<file path="config.mk">
export PLATFORM = asap7
export DESIGN_NAME = universal_shifter_seq
export DESIGN_NICKNAME = d
export VERILOG_FILES = /design/src/rtl/universal_shifter_seq.sv
export SDC_FILE = /design/constraint.sdc
export NUM_CORES = 1
export LEC_CHECK = 0
export ABC_AREA = 1
export BUFFER_PORTS_ARGS = -buffer_cell BUFx2_ASAP7_75t_R
export CORE_ASPECT_RATIO = 0.6
export CORE_UTILIZATION = 44
export CORNER = BC
export CTS_CLUSTER_DIAMETER = 5
export DETAILED_ROUTE_END_ITERATION = 10
export MAX_ROUTING_LAYER = M5
export PLACE_DENSITY = 0.63
export SETUP_SLACK_MARGIN = 10.0
export SLEW_MARGIN = 20
export SYNTH_ARGS = -nofsm -noshare
export SYNTH_HDL_FRONTEND = slang
export SYNTH_SLANG_ARGS = --single-unit
export TNS_END_PERCENT = 30
</file>
<file path="constraint.sdc">
# times in ps, capacitances in fF
create_clock -name clk -period 210 [get_ports clk]
set_clock_uncertainty 5 [all_clocks]
set_input_delay 31.5 -clock clk [delete_from_list [all_inputs] [get_ports clk]]
set_output_delay 31.5 -clock clk [all_outputs]
set_load 10 [all_outputs]
</file>
<file path="src/rtl/universal_shifter_seq.sv">
`default_nettype none
// ============================================================================
//  Module   : universal_shifter_seq
//  Purpose  : Multi-cycle universal shift register. It shifts one bit per
//             clock for shamt cycles. Rotate modes exist only when the
//             macro UNIVERSAL_ROTATE_EN is defined.
//  Revision : 1.0  initial release
// ============================================================================
module universal_shifter_seq #(
    parameter int WIDTH   = 8,
    parameter int SHAMT_W = 4
) (
    input  logic               clk,
    input  logic               reset,
    input  logic               start,
    input  logic [2:0]         mode,
    input  logic [SHAMT_W-1:0] shamt,
    input  logic [WIDTH-1:0]   i,
    input  logic               SR,
    input  logic               SL,
    output logic [WIDTH-1:0]   A,
    output logic               SR_output,
    output logic               SL_output,
    output logic               busy,
    output logic               done
);

    localparam logic [2:0] c_MODE_HOLD0 = 3'b000;
    localparam logic [2:0] c_MODE_LSR   = 3'b001;
    localparam logic [2:0] c_MODE_LSL   = 3'b010;
    localparam logic [2:0] c_MODE_LOAD  = 3'b011;
    localparam logic [2:0] c_MODE_ROR   = 3'b100;
    localparam logic [2:0] c_MODE_ROL   = 3'b101;
    localparam logic [2:0] c_MODE_ASR   = 3'b110;

    typedef enum logic [1:0] {
        IDLE  = 2'd0,
        SHIFT = 2'd1,
        DONE  = 2'd2
    } state_e;

    state_e             r_state;
    state_e             w_state_nxt;
    logic [2:0]         r_mode;
    logic [SHAMT_W-1:0] r_cnt;
    logic [WIDTH-1:0]   r_a;
    logic               r_sr_out;
    logic               r_sl_out;

    logic               w_is_shift_mode;
    logic               w_accept_shift;
    logic               w_accept_load;
    logic               w_last_step;
    logic [WIDTH-1:0]   w_step_a;
    logic               w_sr_cap;
    logic               w_sl_cap;

    // Modes that need SHIFT cycles. Rotates count as hold when disabled.
    always_comb begin
        w_is_shift_mode = 1'b0;
        case (mode)
            c_MODE_LSR,
            c_MODE_LSL,
            c_MODE_ASR:  w_is_shift_mode = 1'b1;
`ifdef UNIVERSAL_ROTATE_EN
            c_MODE_ROR,
            c_MODE_ROL:  w_is_shift_mode = 1'b1;
`endif
            default:     w_is_shift_mode = 1'b0;
        endcase
    end

    assign w_accept_shift = (r_state == IDLE) && start && w_is_shift_mode
                            && (shamt != '0);
    assign w_accept_load  = (r_state == IDLE) && start && (mode == c_MODE_LOAD);
    assign w_last_step    = (r_cnt == SHAMT_W'(1));

    // A single-bit step of the latched operation, using live SR/SL.
    always_comb begin
        w_step_a = r_a;
        w_sr_cap = 1'b0;
        w_sl_cap = 1'b0;
        case (r_mode)
            c_MODE_LSR: begin
                w_step_a = {SR, r_a[WIDTH-1:1]};
                w_sr_cap = 1'b1;
            end
            c_MODE_LSL: begin
                w_step_a = {r_a[WIDTH-2:0], SL};
                w_sl_cap = 1'b1;
            end
`ifdef UNIVERSAL_ROTATE_EN
            c_MODE_ROR: begin
                w_step_a = {r_a[0], r_a[WIDTH-1:1]};
                w_sr_cap = 1'b1;
            end
            c_MODE_ROL: begin
                w_step_a = {r_a[WIDTH-2:0], r_a[WIDTH-1]};
                w_sl_cap = 1'b1;
            end
`endif
            c_MODE_ASR: begin
                w_step_a = {r_a[WIDTH-1], r_a[WIDTH-1:1]};
                w_sr_cap = 1'b1;
            end
            default: begin
                w_step_a = r_a;
            end
        endcase
    end

    always_comb begin
        w_state_nxt = r_state;
        case (r_state)
            IDLE: begin
                if (w_accept_shift) begin
                    w_state_nxt = SHIFT;
                end else if (start) begin
                    w_state_nxt = DONE;
                end
            end
            SHIFT: begin
                if (w_last_step) begin
                    w_state_nxt = DONE;
                end
            end
            DONE:    w_state_nxt = IDLE;
            default: w_state_nxt = IDLE;
        endcase
    end

    always_ff @(posedge clk or negedge reset) begin
        if (!reset) begin
            r_state <= IDLE;
        end else begin
            r_state <= w_state_nxt;
        end
    end

    always_ff @(posedge clk or negedge reset) begin
        if (!reset) begin
            r_mode   <= c_MODE_HOLD0;
            r_cnt    <= '0;
            r_a      <= '0;
            r_sr_out <= 1'b0;
            r_sl_out <= 1'b0;
        end else begin
            if (w_accept_shift) begin
                r_mode <= mode;
                r_cnt  <= shamt;
            end else if (w_accept_load) begin
                r_a <= i;
            end else if (r_state == SHIFT) begin
                r_a   <= w_step_a;
                r_cnt <= r_cnt - SHAMT_W'(1);
                if (w_sr_cap) begin
                    r_sr_out <= r_a[0];
                end
                if (w_sl_cap) begin
                    r_sl_out <= r_a[WIDTH-1];
                end
            end
        end
    end

    assign A         = r_a;
    assign SR_output = r_sr_out;
    assign SL_output = r_sl_out;
    assign busy      = (r_state == SHIFT);
    assign done      = (r_state == DONE);

endmodule
`default_nettype wire

</file>
======== Word-level counts from Yosys, hierarchy flattened ========
Index checks and enable logic that the tools add are counted.
word-level totals
  input bits .............................. 20
  bits in registers ....................... 19
  word-level logic and storage cells ...... 55
  output and inout bits ................... 12
operators by class
  eq/ne operators ......................... 14
  $add $sub $neg .......................... 1
  bitwise logic cells ..................... 2
  reductions and logical operators ........ 18
  muxes and demuxes ....................... 13
operators by type and width
  kind                 number
  $pmux 8 s3           1
  $mux 8               2
  $mux 4               3
  $reduce_and 4->1     3
  $eq 3x2->1 const B   3
  $reduce_bool 4->1    2
  $eq 3x1->1 const B   2
  $eq 3x3->1 const B   2
  $mux 2               3
  $eq 4x1->1 const B   1
  $logic_and 1x1->1    4
  $ne 2x2->1 const B   2
  $pmux 2 s2           1
  $reduce_and 2->1     2
  $reduce_bool 2->1    2
  $sub 4x1->4 const B  1
  $mux 1               3
  $ne 3x3->1 const B   1
  $reduce_and 3->1     1
  $reduce_bool 3->1    1
  $reduce_or 3->1      1
  $eq 2x1->1 const B   1
  $eq 2x2->1 const B   1
  $logic_not 2->1      1
  other kinds (3)      4

======== Longest topological paths before layout ========
  depth after elaboration ................. 7
  gate-level depth with buffers ........... 9
  mapped depth without buffers ............ 7

======== Worst setup path after synthesis ========
Ideal clock, no wire load.
  kind .................................... register -> register
  start ................................... reg r_mode[1]
  end ..................................... reg r_a[1], in the netlist A[1]
  cell stages (with the launch flop) ...... 9
  arrival time ............................ 162.7 ps
  clock period less this slack ............ 182.7 ps
  path buffers ............................ 1
  library setup time ...................... 15.0 ps
  path slack .............................. 27.3 ps
  data required time ...................... 190.0 ps
  cells stage by stage .................... DFFASRHQNx1 > INVx1 > NAND2x1 > BUFx6f > NOR2x1 > INVx2 > OAI21x1 > AOI21x1 > OAI21x1
on the way
  word-level cells in the longest chain between the ends .. 4
  elaborated cells between the ends (all ways) .. 8
  classes of those cells .................. eq/ne: 3; mux: 3; reduce/logical: 2
RTL lines
  item                                      RTL line  RTL
  start: declaration                        44        logic [2:0] r_mode;
  start signal: assignment                  142       r_mode <= c_MODE_HOLD0;
  start signal: assignment                  149       r_mode <= mode;
  $eq 3x3->1, or another cell as far along  83        case (r_mode)
  $pmux 8 s3                                83
  $mux 8                                    153       end else if (r_state == SHIFT) begin
  $mux 8                                    151       end else if (w_accept_load) begin
  end signal: assignment                    152       r_a <= i;
  end signal: assignment                    154       r_a <= w_step_a;
  end: declaration                          46        logic [WIDTH-1:0] r_a;
Parallel ways exist; a longest one is shown, timed or not. The select of a mux whose other input is x is not followed.
A chain may end at the register's enable or synchronous reset.

======== Worst setup path in the final report ========
  start ................................... reg r_state[1]
  end ..................................... reg r_mode[2]
on the way
  word-level cells in the longest chain between the ends .. 4
RTL lines
  item                             RTL line  RTL
  start: declaration               42        state_e r_state;
  start signal: assignment         136       r_state <= w_state_nxt;
  $logic_not 2->1                  73        assign w_accept_shift = (r_state == IDLE) && start && w_is_shift_mode
  $logic_and 1x1->1 (2 in series)  73
  $logic_and 1x1->1                74        && (shamt != '0);
Every way passes these cells.

==> results.json <==
{
  "stdcell_count": 263,
  "cts_buffers": 3,
  "vias_per_cell": 5.68,
  "finalHoldViolations": 0,
  "critical_path_peak_fanout": 7,
  "layout.cell_area.non_filler_um2": 26.0,
  "portBuffers": 31,
  "dp_hpwl_um": 329,
  "cts.sinks": 19,
  "drc_errors": 0,
  "final_max_slew_viol_count": 0,
  "first_pass_grt_wire_length_um": 657,
  "ant_cells": 0,
  "totalNegativeSetupSlack_ps": 0,
  "synth-compound-area-share": 0.255,
  "mappedNetlistArea_um2": 21.7,
  "syn_area_per_cell_um2": 0.128,
  "place_congestion": 0.588,
  "drive_gt1_frac": 0.284,
  "ir_drop_v": 0.00976,
  "setup_viol_count_final": 0,
  "worstMarginPinSlew_ps": 64.3,
  "synth_cells": 170,
  "num_vias": 1494,
  "detail_route.wl_per_cell_um": 1.47,
  "clockBufferDepth": 2,
  "clock_latency_ps": 34,
  "via_count_of_the_first_global_routing_pass": 1454,
  "sequential_cell_area_um2": 7.20,
  "worst_hold_path_type": "in2reg",
  "htree_levels": 1,
  "die-height_um": 7.44,
  "power.leakage_uw": 0.0136,
  "area_of_the_multi_input_gates_um2": 11.8,
  "timing.final.crit_period_ps": 195,
  "global_route.overflow_total": 0,
  "grt_start_max_net_pins": 20,
  "worstSetupPathType": "reg2reg",
  "detailedRoute.firstPassIterationCount": 3,
  "rsz_0062_raised_after_global_routing": "false",
  "antenna_left": 0,
  "mostFrequentLayoutCells": "36 x BUFx2, 28 x OAI21x1, 26 x INVx1, 23 x NOR2x1, 23 x NAND2x1",
  "synth_seq_area_share": 0.331,
  "drv_cap": 0,
  "grt_resource_usage_total": 0.0794,
  "slew_headroom": 0.799,
  "most_common_cell_after_layout_fill_and_taps_aside": "BUFx2",
  "powerDensity_nw_per_um2": 37400,
  "place_area_um2": 25.4,
  "max_freq_mhz": 5120,
  "cts.clk_slew.worst_paths_ps": 25,
  "synth_cell_types": 26,
  "start_util": 0.470,
  "placeableCoreArea_um2": 46.3,
  "die-width_um": 11.1,
  "finalNetCount": 246,
  "cts_tree": "built",
  "design.die.area_um2": 82.4,
  "fillCellCount": 279,
  "arithmetic_cell_share_of_the_synthesized_area_counting_full_adders_half_adders_and_majority_gates": 0,
  "std_cell_rows": 19,
  "yosys_warnings": 1,
  "timing.critical_path.from_type": "register",
  "worstPathRequired_ps": 227,
  "area_growth_syn_to_layout_pct": 19.6,
  "min_period_over_period": 0.930,
  "worst_setup_ep_type": "register",
  "outcome": "completed",
  "clock_tree.root_cell": "BUFx2",
  "largest_family_of_logic_cells_by_synthesized_area": "simple AND/OR/NAND/NOR gates",
  "synth-xor-area-share": 0.0148,
  "simple_gate_share_of_the_synthesized_area": 0.272,
  "drtIter0Drc": 27,
  "ioPinCount": 32,
  "number_of_register_bits_inferred_by_synthesis": 19,
  "arrival_ps": 212,
  "place.detailed.instances": 256,
  "finalWirelength_um": 386
}
## registers in the layout, indices dropped and copies added (netlist names)
signal     cells
A              8
r_cnt          4
r_mode         3
r_state        2
SL_output      1
SR_output      1
## worst paths after layout
kind,start,endpoint,slack [ps],depth (start not counted)
min in group asynchronous,reset,r_cnt[0],8,2
worst max register to register,r_state[1],r_mode[2],15,6
max in group asynchronous,reset,A[4],176,2
worst min register to register,A[0],SR_output,39,1
worst max-delay path,r_state[1],r_mode[2],15,6
worst min-delay path,shamt[1],r_cnt[1],5,3
## through the flow
stage                     hold slack [ps]   util  setup WS [ps]  total power (µW)
after CTS                            3.93  0.556           16.9               968
final                                5.00  0.562           14.6               974
after floorplan                      9.60      -           27.3               834
after detailed placement             36.1  0.548           20.3               900
after global placement               36.1  0.548           23.7               895
after global routing                 4.81  0.562           10.3              1010
## metal layers
metal | track usage | vias to the layer above | routed length (µm)
M2 | 0.161 | 791 | 188
M4 | 0.0238 | 17 | 26
M1 | - | 614 | -
M3 | 0.101 | 72 | 158
M5 | 0.0142 | 0 | 12
M6 | - | 0 | 0
M7 | - | - | 0
## cells in the mapped netlist, drive strengths merged
cell,number,area [µm²]
AOI21,14,1.63
AO21,5,0.437
AND2,2,0.233
XOR2,2,0.321
BUF,6,0.977
OAI21,28,3.27
INV,34,1.74
DFFASRHQN,19,7.20
OA21,2,0.204
NOR3,1,0.160
AND3,1,0.204
TIEHI,1,0.0437
NAND3,2,0.321
NOR2,25,2.30
OR4,1,0.102
NAND2,27,2.60
## repair_timing
action                                 in CTS  in global routing
setup endpoints to repair                   0                  1
endpoints found under the hold margin      19                  0
hold buffers                                1                  0
setup buffers                               0                  2
gates resized for setup                     0                  0
## power by group
group          switching [µW]  total, µW  internal (µW)
clock network            42.6       68.1           25.5
registers                59.5        265            205
logic                     420        641            221
## cell type report
class	instances	share of cell area
tie	19	0.0320
inverter	34	0.0667
multi-input combinational	110	0.453
timing repair buffer	39	0.118
sequential	19	0.277
tap	38	0.0426
clock buffer	4	0.0112
## cell families after synthesis
logic type	after synthesis
AOI/OAI and AO/OA	49
xor gates and xnor gates	2
buffers and inverters	40
DFF	19
other	1
and+or+nand+nor	59
## critical path, cell delays in order (launching register included)
cell         delay (ps)
DFFASRHQNx1          58
AND3x4               29
NAND2x1              15
NOR2x1               28
BUFx3                26
NOR2x1                8
AO21x1               12
No activity file was read; power rests on OpenSTA's default activity.
